$ cat src/rtl/wb_master_initiator_if.sv
// Bundle of the command/response handshake and Wishbone classic bus signals
// seen by the single-transfer master.
interface wb_master_initiator_if #(
  parameter int ADDR_WIDTH = 8,
  parameter int DATA_WIDTH = 8
);
  logic                  cmd_valid_i;
  logic                  cmd_ready_o;
  logic                  cmd_we_i;
  logic [ADDR_WIDTH-1:0] cmd_adr_i;
  logic [DATA_WIDTH-1:0] cmd_dat_i;
  logic                  rsp_valid_o;
  logic                  rsp_ready_i;
  logic [DATA_WIDTH-1:0] rsp_dat_o;
  logic                  rsp_err_o;
  logic                  cyc_o;
  logic                  stb_o;
  logic                  we_o;
  logic [ADDR_WIDTH-1:0] adr_o;
  logic [DATA_WIDTH-1:0] dat_o;
  logic [DATA_WIDTH-1:0] dat_i;
  logic                  ack_i;

  modport master (
    input  cmd_valid_i, cmd_we_i, cmd_adr_i, cmd_dat_i, rsp_ready_i, dat_i, ack_i,
    output cmd_ready_o, rsp_valid_o, rsp_dat_o, rsp_err_o, cyc_o, stb_o, we_o, adr_o, dat_o
  );

  modport slave (
    output cmd_valid_i, cmd_we_i, cmd_adr_i, cmd_dat_i, rsp_ready_i, dat_i, ack_i,
    input  cmd_ready_o, rsp_valid_o, rsp_dat_o, rsp_err_o, cyc_o, stb_o, we_o, adr_o, dat_o
  );
endinterface

$ cat src/rtl/wb_master_initiator.sv
// Wishbone classic single-transfer master: one command in, one CYC/STB cycle,
// one response out, with a watchdog that aborts unacknowledged cycles.
module wb_master_initiator #(
  parameter int ADDR_WIDTH     = 8,
  parameter int DATA_WIDTH     = 8,
  parameter int TIMEOUT_CYCLES = 16
) (
  input  logic                   clk_i,
  input  logic                   rst_i,
  wb_master_initiator_if.master  bus
);
  localparam int CNT_W = $clog2(TIMEOUT_CYCLES);

  typedef enum logic [1:0] {
    ST_IDLE = 2'd0,
    ST_BUS  = 2'd1,
    ST_RESP = 2'd2
  } state_t;

  state_t                state_r, state_s;
  logic [CNT_W-1:0]      cnt_r, cnt_s;
  logic                  cmd_ready_r, cmd_ready_s;
  logic                  cyc_r, cyc_s;
  logic                  stb_r, stb_s;
  logic                  we_r, we_s;
  logic [ADDR_WIDTH-1:0] adr_r, adr_s;
  logic [DATA_WIDTH-1:0] dat_r, dat_s;
  logic                  rsp_valid_r, rsp_valid_s;
  logic                  rsp_err_r, rsp_err_s;
  logic [DATA_WIDTH-1:0] rsp_dat_r, rsp_dat_s;

  // Next-state and next-output decode; every output is registered below.
  always_comb begin
    state_s     = state_r;
    cnt_s       = cnt_r;
    cmd_ready_s = cmd_ready_r;
    cyc_s       = cyc_r;
    stb_s       = stb_r;
    we_s        = we_r;
    adr_s       = adr_r;
    dat_s       = dat_r;
    rsp_valid_s = rsp_valid_r;
    rsp_err_s   = rsp_err_r;
    rsp_dat_s   = rsp_dat_r;
    case (state_r)
      ST_IDLE: begin
        if (bus.cmd_valid_i && cmd_ready_r) begin
          state_s     = ST_BUS;
          cnt_s       = {CNT_W{1'b0}};
          cmd_ready_s = 1'b0;
          cyc_s       = 1'b1;
          stb_s       = 1'b1;
          we_s        = bus.cmd_we_i;
          adr_s       = bus.cmd_adr_i;
          dat_s       = bus.cmd_dat_i;
        end else begin
          state_s = ST_IDLE;
        end
      end
      ST_BUS: begin
        // Ack is checked first so an ack in the last allowed cycle still succeeds.
        if (bus.ack_i || (cnt_r == CNT_W'(TIMEOUT_CYCLES - 1))) begin
          state_s     = ST_RESP;
          cyc_s       = 1'b0;
          stb_s       = 1'b0;
          we_s        = 1'b0;
          adr_s       = {ADDR_WIDTH{1'b0}};
          dat_s       = {DATA_WIDTH{1'b0}};
          rsp_valid_s = 1'b1;
          rsp_err_s   = ~bus.ack_i;
          rsp_dat_s   = (bus.ack_i && !we_r) ? bus.dat_i : {DATA_WIDTH{1'b0}};
        end else begin
          cnt_s = cnt_r + CNT_W'(1);
        end
      end
      ST_RESP: begin
        if (bus.rsp_ready_i) begin
          state_s     = ST_IDLE;
          cmd_ready_s = 1'b1;
          rsp_valid_s = 1'b0;
          rsp_err_s   = 1'b0;
          rsp_dat_s   = {DATA_WIDTH{1'b0}};
        end else begin
          state_s = ST_RESP;
        end
      end
      default: begin
        state_s     = ST_IDLE;
        cnt_s       = {CNT_W{1'b0}};
        cmd_ready_s = 1'b1;
        cyc_s       = 1'b0;
        stb_s       = 1'b0;
        we_s        = 1'b0;
        adr_s       = {ADDR_WIDTH{1'b0}};
        dat_s       = {DATA_WIDTH{1'b0}};
        rsp_valid_s = 1'b0;
        rsp_err_s   = 1'b0;
        rsp_dat_s   = {DATA_WIDTH{1'b0}};
      end
    endcase
  end

  // State and output registers with synchronous reset.
  always_ff @(posedge clk_i) begin
    if (rst_i) begin
      state_r     <= ST_IDLE;
      cnt_r       <= {CNT_W{1'b0}};
      cmd_ready_r <= 1'b1;
      cyc_r       <= 1'b0;
      stb_r       <= 1'b0;
      we_r        <= 1'b0;
      adr_r       <= {ADDR_WIDTH{1'b0}};
      dat_r       <= {DATA_WIDTH{1'b0}};
      rsp_valid_r <= 1'b0;
      rsp_err_r   <= 1'b0;
      rsp_dat_r   <= {DATA_WIDTH{1'b0}};
    end else begin
      state_r     <= state_s;
      cnt_r       <= cnt_s;
      cmd_ready_r <= cmd_ready_s;
      cyc_r       <= cyc_s;
      stb_r       <= stb_s;
      we_r        <= we_s;
      adr_r       <= adr_s;
      dat_r       <= dat_s;
      rsp_valid_r <= rsp_valid_s;
      rsp_err_r   <= rsp_err_s;
      rsp_dat_r   <= rsp_dat_s;
    end
  end

  assign bus.cmd_ready_o = cmd_ready_r;
  assign bus.cyc_o       = cyc_r;
  assign bus.stb_o       = stb_r;
  assign bus.we_o        = we_r;
  assign bus.adr_o       = adr_r;
  assign bus.dat_o       = dat_r;
  assign bus.rsp_valid_o = rsp_valid_r;
  assign bus.rsp_err_o   = rsp_err_r;
  assign bus.rsp_dat_o   = rsp_dat_r;
endmodule

$ cat src/flat_wrapper.sv
// flat-port wrapper written by rule: the top's interface ports become plain ports
module wb_master_initiator_flat 
#(
  parameter int ADDR_WIDTH     = 8,
  parameter int DATA_WIDTH     = 8,
  parameter int TIMEOUT_CYCLES = 16
)
  (clk_i, rst_i, bus_cmd_valid_i, bus_cmd_we_i, bus_cmd_adr_i, bus_cmd_dat_i, bus_rsp_ready_i, bus_dat_i, bus_ack_i, bus_cmd_ready_o, bus_rsp_valid_o, bus_rsp_dat_o, bus_rsp_err_o, bus_cyc_o, bus_stb_o, bus_we_o, bus_adr_o, bus_dat_o);
  wb_master_initiator_if #(.ADDR_WIDTH(ADDR_WIDTH), .DATA_WIDTH(DATA_WIDTH)) bus_i ();
  input  logic clk_i;
  input  logic rst_i;
  input wire logic [$bits(bus_i.cmd_valid_i)-1:0] bus_cmd_valid_i;
  input wire logic [$bits(bus_i.cmd_we_i)-1:0] bus_cmd_we_i;
  input wire logic [$bits(bus_i.cmd_adr_i)-1:0] bus_cmd_adr_i;
  input wire logic [$bits(bus_i.cmd_dat_i)-1:0] bus_cmd_dat_i;
  input wire logic [$bits(bus_i.rsp_ready_i)-1:0] bus_rsp_ready_i;
  input wire logic [$bits(bus_i.dat_i)-1:0] bus_dat_i;
  input wire logic [$bits(bus_i.ack_i)-1:0] bus_ack_i;
  output wire logic [$bits(bus_i.cmd_ready_o)-1:0] bus_cmd_ready_o;
  output wire logic [$bits(bus_i.rsp_valid_o)-1:0] bus_rsp_valid_o;
  output wire logic [$bits(bus_i.rsp_dat_o)-1:0] bus_rsp_dat_o;
  output wire logic [$bits(bus_i.rsp_err_o)-1:0] bus_rsp_err_o;
  output wire logic [$bits(bus_i.cyc_o)-1:0] bus_cyc_o;
  output wire logic [$bits(bus_i.stb_o)-1:0] bus_stb_o;
  output wire logic [$bits(bus_i.we_o)-1:0] bus_we_o;
  output wire logic [$bits(bus_i.adr_o)-1:0] bus_adr_o;
  output wire logic [$bits(bus_i.dat_o)-1:0] bus_dat_o;
  assign bus_i.cmd_valid_i = bus_cmd_valid_i;
  assign bus_i.cmd_we_i = bus_cmd_we_i;
  assign bus_i.cmd_adr_i = bus_cmd_adr_i;
  assign bus_i.cmd_dat_i = bus_cmd_dat_i;
  assign bus_i.rsp_ready_i = bus_rsp_ready_i;
  assign bus_i.dat_i = bus_dat_i;
  assign bus_i.ack_i = bus_ack_i;
  assign bus_cmd_ready_o = bus_i.cmd_ready_o;
  assign bus_rsp_valid_o = bus_i.rsp_valid_o;
  assign bus_rsp_dat_o = bus_i.rsp_dat_o;
  assign bus_rsp_err_o = bus_i.rsp_err_o;
  assign bus_cyc_o = bus_i.cyc_o;
  assign bus_stb_o = bus_i.stb_o;
  assign bus_we_o = bus_i.we_o;
  assign bus_adr_o = bus_i.adr_o;
  assign bus_dat_o = bus_i.dat_o;
  wb_master_initiator #(.ADDR_WIDTH(ADDR_WIDTH), .DATA_WIDTH(DATA_WIDTH), .TIMEOUT_CYCLES(TIMEOUT_CYCLES)) u_core (.clk_i(clk_i), .rst_i(rst_i), .bus(bus_i));
endmodule
$ cat config.mk
export PLATFORM = ihp-sg13g2
export DESIGN_NAME = wb_master_initiator_flat
export DESIGN_NICKNAME = d
export VERILOG_FILES = /design/src/rtl/wb_master_initiator_if.sv /design/src/rtl/wb_master_initiator.sv /design/src/flat_wrapper.sv
export SDC_FILE = /design/constraint.sdc
export NUM_CORES = 1
export LEC_CHECK = 0
export ABC_AREA = 1
export BUFFER_PORTS_ARGS = -buffer_cell sg13g2_buf_2
export CORE_AREA = 24 24 100 103
export DETAILED_ROUTE_END_ITERATION = 10
export DIE_AREA = 0 0 124 127
export PLACE_DENSITY = 0.92
export SYNTH_ARGS = -nofsm -noshare
export SYNTH_HDL_FRONTEND = slang
export SYNTH_SLANG_ARGS = --single-unit
$ cat constraint.sdc
create_clock -name clk_i -period 3.1 [get_ports clk_i]
set_clock_uncertainty 0.2 [all_clocks]
set_input_delay 0.31 -clock clk_i [delete_from_list [all_inputs] [get_ports clk_i]]
set_output_delay 0.31 -clock clk_i [all_outputs]
set_load 0.02 [all_outputs]
---- Yosys cells after proc, flatten, opt, wreduce, memory -nomap -nowiden ----
Index checks and enable logic that the tools add are counted.
W data, S select, Z words.
operators by class
  add/sub/neg operators ................... 1
  bitwise gates (word level) .............. 4
  reductions and logical operators ........ 9
  multiplexer cells ....................... 29
  equality and inequality tests ........... 7
operator list
  operator               count
  $pmux W8 S3            3
  $mux W8                6
  $pmux W1 S3            5
  $pmux W4 S3            1
  $reduce_and A3 Y1      4
  $mux W1                9
  $mux W4                2
  $pmux W2 S3            1
  $add A4 B1 Y4 const B  1
  $eq A4 B4 Y1 const B   1
  $mux W2                2
  $ne A2 B1 Y1 const B   2
  $ne A2 B2 Y1 const B   2
  $not A1 Y1             4
  $eq A2 B1 Y1 const B   1
  $eq A2 B2 Y1 const B   1
  $logic_and A1 B1 Y1    2
  $logic_not A2 Y1       1
  $logic_not A1 Y1       1
  $logic_or A1 B1 Y1     1
storage, ports and cells
  logic and storage cells ................. 60
  flip-flop bits (word level) ............. 35
  output and inout bits ................... 30

---- Logic depth before layout (Yosys ltp) ----
Gate-level depths: netlist (run 1).
  word-level depth ........................ 5
  mapped depth ............................ 8

---- Least setup slack after synthesis (run 1) ----
Ideal clock, no wire load.
  kind .................................... input to register
  start ................................... input port bus_cmd_valid_i
  end ..................................... register u_core.adr_r[4], in the netlist u_core.bus.adr_o[4]
  arrival ................................. 0.874 ns
  data required time ...................... 2.770 ns
  stages .................................. 8
  path buffers ............................ 2
  setup slack ............................. 1.896 ns
  cells stage by stage .................... nand2_2 -> inv_1 -> a21o_1 -> buf_2 -> nand2_2 -> buf_8 -> nand2_2 -> a21oi_2
on the way
  word-level cells in the longest chain between the ends .. 3
RTL lines
  element                             line                        text
  start, declared                     flat_wrapper.sv:12          input wire logic [$bits(bus_i.cmd_valid_i)-1:0] bus_cmd_valid_i;
  $logic_and A1 B1 Y1                 wb_master_initiator.sv:47   if (bus.cmd_valid_i && cmd_ready_r) begin
  $ne A2 B1 Y1 (no source line)       n/a
  $reduce_and A3 Y1 (no source line)  n/a
  end signal, assigned                wb_master_initiator.sv:112  adr_r <= {ADDR_WIDTH{1'b0}};
  end signal, assigned                wb_master_initiator.sv:124  adr_r <= adr_s;
  end, declared                       wb_master_initiator.sv:26   logic [ADDR_WIDTH-1:0] adr_r, adr_s;
No other way between the ends.
A chain may end at the register's enable or synchronous reset.

---- Worst setup path in the final report (run 1) ----
  start ................................... register u_core.state_r[1]
  end ..................................... register u_core.state_r[0]
on the way
  word-level cells in the longest chain between the ends .. 2
  elaborated cells between the ends (all ways) .. 5
  classes of those cells .................. eq/ne (3); mux (1); reduce/logical (1)
RTL lines
  element                                             line                        text
  start, declared                                     wb_master_initiator.sv:20   state_t state_r, state_s;
  start signal, assigned                              wb_master_initiator.sv:118  state_r <= state_s;
  $eq A2 B2 Y1, or another cell as far along          wb_master_initiator.sv:45   case (state_r)
  $pmux W2 S3 / $ne A2 B1 Y1 (equally long branches)  n/a
Several ways; a longest one is shown, not always the timed one.

==> results_dict.tcl, run 1 <==
set metrics [dict create \
    ios 60 \
    antenna_found_initial 0 \
    ys_top_cells_by_area "dfrbpq_1 56%, nand2_1 7.6%, a21oi_1 7.1%" \
    routed_wl_um 6400 \
    cts-root-buf "buf_4" \
    yosys_warnings 1 \
    min_path_cells 2 \
    arrival_ns 1.36 \
    start_util_pct 53.2 \
    finalCritPeriodShare_pct 47.4 \
    r2r-start "u_core.state_r[1]" \
    grt_pass1_vias 1491 \
    multi_input_area_um2 1130 \
    fp.coreArea_um2 5730 \
    yosysMostFrequentCell "dfrbpq_1" \
    dr.pass1.iters 4 \
    cap_violations 0 \
    syn_to_final_growth_pct 29.3 \
    fp.dieArea_um2 15700 \
    die-width_um 124 \
    drv_fanout 0 \
    drc 0 \
    crit_slowest_cell "nor2_1" \
    vias 1448 \
    fin_area_um2 3940 \
    rows 20 \
    cts.htree.levels 3 \
    regArea_um2 1710 \
    cts_tree "done" \
    fin_crit_ns 1.47 \
    port_buffers 59 \
    chipHeight_um 127 \
    synth_seq_cells 35 \
    postCtsSetupBuffers 0 \
    startpoint_type "flip-flop" \
    cts-buffers-inserted 9 \
    cts_resized 0 \
    relSlewSlack_pct 87.6 \
    worstPathCellList "nor2_1 -> buf_1 -> buf_1 -> nand2_1 -> a21oi_1" \
    synth_common_cells "35 x dfrbpq_1, 32 x nand2_1, 24 x a21oi_1" \
    finalSetupViolCount 0 \
    syn_avg_cell_area_um2 16.9 \
    fmax_ghz 0.680 \
    clkSinkCount 35 \
    syn_area_um2 3050 \
    slowest_delay_ns 0.27 \
    worstHoldStart "rst_i" \
    cts.clk_slew.worst_paths_ns 0.04 \
    r2r_end "u_core.state_r[0]" \
    grt_pass1_wl_um 9660 \
    diodes 0 \
    synthCells 180 \
    place.gp.congestion 0.546 \
    synth_comb_area_leader "simple AND/OR/NAND/NOR gates" \
    r2r_slack_ns 1.63 \
    crit_family "simple AND/OR/NAND/NOR gates" \
    synth.area.mux_share_pct 0 \
    grt-ovfl-total 0 \
    layout-drive-gt1-share_pct 34.3 \
    hold_path.class "in -> reg" \
    synth_compound_area_share_pct 13.9 \
    placed_area_um2 3780 \
    ys_types 20 \
    required_ns 2.99 \
    vias_per_cell 5.06 \
    routedWlPerCell_um 22.4 \
    crit_type "reg -> reg" \
    holdBufCountCts 0 \
    finalNetCount 313 \
    seq_area_frac_synth_pct 56.3 \
    rsz0062_at_grt "no" \
    fin_setup_tns_ns 0 \
    vdd_drop_max_v 0.00212 \
    finalHoldViolCount 0 \
    cp-end-kind "flip-flop" \
    drt_iter0_drc 49 \
    fill_cells 307 \
    synthXorXnorAreaFrac_pct 0 \
    fin_ws_ns 1.63 \
    hold_ws_ns 0.0489 \
    p_leak_nw 128 \
    synthFlopType "dfrbpq_1" \
    reg2reg_depth 5 \
    dp_hpwl_um 5200 \
    crit_top_cell "buf_1" \
    yosysTopAreaCellShare_pct 56.3 \
    power_density_nw_per_um2 267 \
    grt_max_degree 9 \
    place_ws_ns 1.57 \
    cp_max_fo 8 \
    clk_latency_ns 0.22 \
    clock_path_buffers 2 \
    ant_nets 0 \
    slew_viol_final 0 \
    taps 0 \
    hold-path-endpoint "u_core.bus.rsp_dat_o[5]" \
    tightest_slew_ns 0.310 \
    grt_usage_pct 5.75 \
    yosys.area_share.simple_pct 23.3 \
    cp_num_buf_inv 2 \
    yosys.area.top_type "dfrbpq_1" \
    status "finished clean" \
]
## worst max path at each step
stage	endpoint	start	depth (start not counted)
2_1_floorplan	u_core.bus.adr_o[4]	bus_cmd_valid_i	8
3_5_place_dp	u_core.bus.adr_o[3]	bus_cmd_valid_i	8
3_3_place_gp	u_core.bus.adr_o[0]	bus_cmd_valid_i	8
6_report	u_core.state_r[0]	u_core.state_r[1]	5
4_1_cts	u_core.state_r[0]	u_core.state_r[1]	5
5_1_grt	u_core.state_r[0]	u_core.state_r[1]	5
## flip-flops by register name, summed over array words and instances, names as in the netlist
name                    flops
u_core.bus.adr_o            8
u_core.bus.dat_o            8
u_core.bus.rsp_dat_o        8
u_core.cnt_r                4
u_core.state_r              2
u_core.bus.cmd_ready_o      1
u_core.bus.rsp_err_o        1
u_core.bus.rsp_valid_o      1
u_core.bus.stb_o            1
u_core.bus.we_o             1
## stage by stage
step | power [W] | util, % | cells
2_1_floorplan | 0.000787 | - | 214
3_3_place_gp | 0.000832 | 66.0 | 272
3_5_place_dp | 0.000838 | 66.0 | 272
4_1_cts | 0.00106 | 68.7 | 286
5_1_grt | 0.00110 | 68.7 | 286
6_report | 0.00105 | 68.7 | 286
## cell type report
type                            count  share of cell area, %
Clock buffer                        9                   3.31
Clock inverter                      5                  0.691
Inverter                           11                   1.66
Multi-Input combinational cell    121                   28.8
Sequential cell                    35                   43.5
Tie cell                           35                   6.45
Timing Repair Buffer               70                   15.6
## where the power goes
part	internal [W]	switching, W
clock network	0.000111	0.000109
registers	0.000656	0.0000158
logic	0.0000562	0.000103
total	0.000823	0.000228
## per-layer routing
layer	vias to the layer above	global-route usage (%)	routed length [um]	share of wire, %
Metal2	629	15.1	3620	57
Metal4	0	0	78	1.2
Metal5	-	0	0	0
Metal1	793	-	-	-
Metal3	26	8.70	2700	42
## logic make-up after synthesis
family,count (synthesis)
other,1
buffers and inverters,23
DFF,35
AOI/OAI and AO/OA,40
and+or+nand+nor,81
## layout by cell type, fill, tap and decap left out, drive strengths merged, types with 4 or more instances in the layout
master | Yosys | final
inv | 11 | 16
tiehi | 1 | 35
nand3 | 20 | 20
dfrbpq | 35 | 35
o21ai | 4 | 4
nor2 | 6 | 6
a21oi | 34 | 34
buf | 12 | 79
nand2 | 48 | 48
nor3 | 5 | 5
No activity file was read; power rests on OpenSTA's default activity.
==> run 2: changes to the inputs <==
CORE_AREA = 24 24 107 110   (was 24 24 100 103)
DIE_AREA = 0 0 131 134   (was 0 0 124 127)
PLACE_DENSITY = 0.83   (was 0.92)
clock period = 1.3 ns   (was 3.1 ns; I/O delays follow)
==> run 2 against run 1 <==
Net effect: sequential share of layout area fell by 5.5 points; largest power group unchanged; critical endpoint is now u_core.bus.adr_o[7]; final area rose by 14%; critical path depth rose by 3; utilization fell by 3.1 points; non-clock buffer count rose by 35; first-iteration DRC count rose by 12%; worst setup slack got worse by 1.6 ns; global-route usage barely moved.
==> results_dict.tcl, run 2 (synthesis results as in run 1) <==
set metrics [dict create \
    dr.pass1.iters 4 \
    rows 22 \
    layout-drive-gt1-share_pct 33.0 \
    grt_pass1_vias 1665 \
    startpoint_type "primary input" \
    finalSetupViolCount 0 \
    vias_per_cell 4.75 \
    hold_ws_ns 0.101 \
    clk_latency_ns 0.22 \
    drv_fanout 0 \
    vdd_drop_max_v 0.00613 \
    grt_pass1_wl_um 10900 \
    fmax_ghz 0.808 \
    arrival_ns 1.14 \
    finalNetCount 348 \
    cp_max_fo 6 \
    fin_ws_ns 0.0630 \
    port_buffers 59 \
    clkSinkCount 35 \
    fp.dieArea_um2 17600 \
    grt_max_degree 9 \
    cap_violations 0 \
    fp.coreArea_um2 6870 \
    clock_path_buffers 2 \
    ant_nets 0 \
    cts-buffers-inserted 9 \
    power_density_nw_per_um2 576 \
    drc 0 \
    relSlewSlack_pct 91.4 \
    crit_type "in -> reg" \
    power_w 0.00259 \
    fin_area_um2 4510 \
    placed_area_um2 3850 \
    cts.clk_slew.worst_paths_ns 0.04 \
    rsz0062_at_grt "no" \
    cts_tree "done" \
    cts-root-buf "buf_4" \
    taps 0 \
    die-width_um 131 \
    hold_path.class "reg -> reg" \
    routed_wl_um 7110 \
    fin_setup_tns_ns 0 \
    required_ns 1.20 \
    vias 1526 \
    ios 60 \
    final_cell_mix "61 x buf_2, 35 x dfrbpq_1, 35 x tiehi, 31 x nand2_1, 28 x dlygate4sd3_1" \
    tightest_slew_ns 0.216 \
    final_common_cell "buf_2" \
    slew_viol_final 0 \
    syn_to_final_growth_pct 47.9 \
    place_ws_ns 0.0650 \
    chipHeight_um 134 \
    status "finished clean" \
    p_leak_nw 174 \
    drt_iter0_drc 55 \
    finalHoldViolCount 0 \
    grt_usage_pct 5.73 \
    start_util_pct 44.4 \
    diodes 0 \
    antenna_found_initial 0 \
    dp_hpwl_um 5440 \
    routedWlPerCell_um 22.1 \
    grt-ovfl-total 0 \
    cp-end-kind "flip-flop" \
    place.gp.congestion 0.537 \
    fin_crit_ns 1.24 \
    finalCritPeriodShare_pct 95.2 \
    cts.htree.levels 3 \
]
[run 2: path summary, 6_finish.rpt]
path / slack, ns / start / cells past startpoint / end
max: 0.06 / bus_ack_i / 8 / u_core.bus.adr_o[7]
min: 0.10 / u_core.bus.dat_o[2] / 2 / u_core.bus.dat_o[2]
max reg2reg: 0.09 / u_core.state_r[1] / 8 / u_core.bus.adr_o[7]
min reg2reg: 0.10 / u_core.bus.dat_o[2] / 2 / u_core.bus.dat_o[2]
[run 2: layout make-up]
| class | count | area [um^2] |
|---|---|---|
| clock buffer | 9 | 131 |
| clock inverter | 5 | 27.2 |
| fill | 371 | 2360 |
| inverter | 11 | 65.3 |
| multi-input combinational | 121 | 1140 |
| sequential | 35 | 1710 |
| tie | 35 | 254 |
| timing repair buffer | 105 | 1170 |
[run 2: repair_timing]
item	4_1_cts	5_1_grt
hold buffers	28	0
setup buffers	0	1
gates resized for setup	0	4
setup endpoints to repair	0	10
endpoints found under the hold margin	31	0
[run 2: routing by layer]
metal | part of all wire, % | wire length (um) | up-vias | GRT usage [%]
Metal1 | - | - | 864 | -
Metal2 | 59 | 4180 | 646 | 15.9
Metal3 | 40 | 2830 | 16 | 8.08
Metal4 | 1.3 | 92 | 0 | 0
Metal5 | 0 | 0 | - | 0
[run 2: through the flow]
stage,utilization (%),instances
after floorplan,-,214
after global placement,56.1,278
after detailed placement,56.1,278
after CTS,65.1,320
after global routing,65.6,321
final,65.6,321
[run 2: worst max-delay path, cell delays in order]
cell	delay, ns
dlygate4sd3_1	0.36
buf_2	0.09
nor2_2	0.07
nand2_2	0.10
nand2_2	0.11
buf_4	0.15
nand2_2	0.05
a21oi_2	0.06
[run 2: where the power goes]
group	internal [W]	switching, W	total (W)
logic	0.000211	0.000263	0.000474
registers	0.00156	0.0000362	0.00160
clock network	0.000265	0.000256	0.000521
==> run 3: changes to the inputs <==
==> constraint.sdc (replaced) <==
create_clock -name clk_i -period 1.3 [get_ports clk_i]
set_clock_uncertainty 0.2 [all_clocks]
set_input_delay 0.065 -clock clk_i [delete_from_list [all_inputs] [get_ports clk_i]]
set_output_delay 0.065 -clock clk_i [all_outputs]
set_load 0.02 [all_outputs]
==> run 3 against run 2 <==
Net effect: first-iteration DRC count increased by 53%; count of clock-buffer cells in the layout unchanged; fmax increased by 2.9%; power increased by 0.20%; clock power decreased by 0.8%; final area decreased by 0.20%; final cell count unchanged; highest routed layer unchanged.
==> results_dict.tcl, run 3 (synthesis results as in run 1) <==
set metrics [dict create \
    finalHoldViolCount 0 \
    cts.htree.levels 3 \
    p_clk_share_pct 19.9 \
    fin_ws_ns 0.0985 \
    place_ws_ns 0.0304 \
    critPathLaunch "u_core.state_r[1]" \
    diodes 0 \
    grt_usage_pct 5.69 \
    rows 22 \
    cts-root-buf "buf_4" \
    crit_top_cell "nand2_2" \
    place.gp.congestion 0.535 \
    grt_pass1_wl_um 10800 \
    die-width_um 131 \
    required_ns 1.20 \
    final_common_cell "buf_2" \
    fill_cells 363 \
    cap_violations 0 \
    status "finished clean" \
    crit_family "simple AND/OR/NAND/NOR gates" \
    chipHeight_um 134 \
    fp.dieArea_um2 17600 \
    taps 0 \
    hold_path.class "in -> reg" \
    r2r-start "u_core.state_r[1]" \
    power_w 0.00260 \
    routedWlPerCell_um 22.1 \
    vias 1623 \
    syn_to_final_growth_pct 47.6 \
    power.switching_w 0.000556 \
    slowest_delay_ns 0.22 \
    cts_tree "done" \
    p_leak_nw 173 \
    cp_max_fo 6 \
    finalCritPeriodShare_pct 92.4 \
    combPwrFrac_pct 18.5 \
    cp_num_buf_inv 2 \
    start_util_pct 44.4 \
    grt-ovfl-total 0 \
    cp-end-kind "flip-flop" \
    crit_type "reg -> reg" \
    drt_iter0_drc 84 \
    p_int_w 0.00204 \
    dr.pass1.iters 4 \
    arrival_ns 1.10 \
    routed_wl_um 7090 \
    vdd_drop_max_v 0.00349 \
    finalSetupViolCount 0 \
    worstPathCellList "inv_4 -> nand2_2 -> nor2_2 -> nand2_2 -> nand2_2 -> buf_4 -> nand2_2 -> a21oi_2" \
    tightest_slew_ns 0.251 \
    vias_per_cell 5.06 \
    startpoint_type "flip-flop" \
    clkSinkCount 35 \
    fmax_ghz 0.832 \
    grt_pass1_vias 1638 \
    ant_nets 0 \
    cts-buffers-inserted 9 \
    ios 60 \
    hold_ws_ns 0.0744 \
    dp_hpwl_um 5340 \
    port_buffers 59 \
    cts.clk_slew.worst_paths_ns 0.04 \
    antenna_found_initial 0 \
    drv_fanout 0 \
    finalNetCount 348 \
    worstHoldStart "bus_cmd_valid_i" \
    crit_slowest_cell "dfrbpq_1" \
    fp.coreArea_um2 6870 \
    grt_max_degree 9 \
    final_cell_mix "60 x buf_2, 35 x tiehi, 34 x dfrbpq_1, 31 x nand2_1, 28 x dlygate4sd3_1" \
    clock_path_buffers 2 \
    clk_latency_ns 0.22 \
    relSlewSlack_pct 90.0 \
    fin_crit_ns 1.20 \
    p_sw_share_pct 21.4 \
    power_density_nw_per_um2 578 \
    seqPwrFrac_pct 61.6 \
    slew_viol_final 0 \
    drc 0 \
    layout-drive-gt1-share_pct 33.0 \
]
run 3: per-layer routing:
| metal | vias up | GRT usage, % | routed length, um |
|---|---|---|---|
| Metal1 | 865 | - | - |
| Metal2 | 711 | 15.4 | 3980 |
| Metal3 | 47 | 8.12 | 2890 |
| Metal4 | 0 | 0.240 | 222 |
| Metal5 | - | 0 | 0 |
run 3: path summary, 6_finish.rpt:
kind | end | slack [ns] | cells after the start
worst max-delay path | u_core.bus.dat_o[0] | 0.1 | 8
worst min-delay path | u_core.bus.stb_o | 0.07 | 6
worst max register to register | u_core.bus.dat_o[0] | 0.1 | 8
worst min register to register | u_core.bus.adr_o[4] | 0.10 | 2
run 3: final cells by class:
type / instances / area [um^2] / area share [%]
sequential: 35 / 1720 / 38.2
timing repair buffer: 105 / 1160 / 25.9
multi-input combinational: 121 / 1140 / 25.4
tie: 35 / 254 / 5.65
clock buffer: 9 / 131 / 2.90
inverter: 11 / 65.3 / 1.45
clock inverter: 5 / 27.2 / 0.605
run 3: per-stage QoR:
stage                     utilization, %  instance area, um^2  cells  TNS (ns)
after CTS                           65.1                 4470    320         0
after floorplan                        -                 3290    214         0
after global routing                65.5                 4500    321  -0.00296
final                               65.5                 4500    321         0
after detailed placement            56.1                 3850    278         0
after global placement              56.1                 3850    278         0
run 3: power by group through the flow:
stage	sequential, W	clock, W	combinational [W]
floorplan	0.00165	0	0.000224
global placement	0.00161	0	0.000406
detailed placement	0.00162	0	0.000411
CTS	0.00160	0.000531	0.000465
global route	0.00161	0.000583	0.000526
finish	0.00160	0.000517	0.000481
run 3: worst min-delay path: stages:
cell and delay (ns):
buf_2 0.06, nand2_2 0.03, inv_1 0.04, buf_1 0.12, nand2_1 0.09, a21oi_2 0.06
run 3: what timing repair did:
| item | 4_1_cts | 5_1_grt |
|---|---|---|
| hold buffers | 28 | 0 |
| setup buffers | 0 | 1 |
| endpoints found under the hold margin | 33 | 0 |
| setup endpoints to repair | 0 | 14 |
| resized for setup | 0 | 5 |
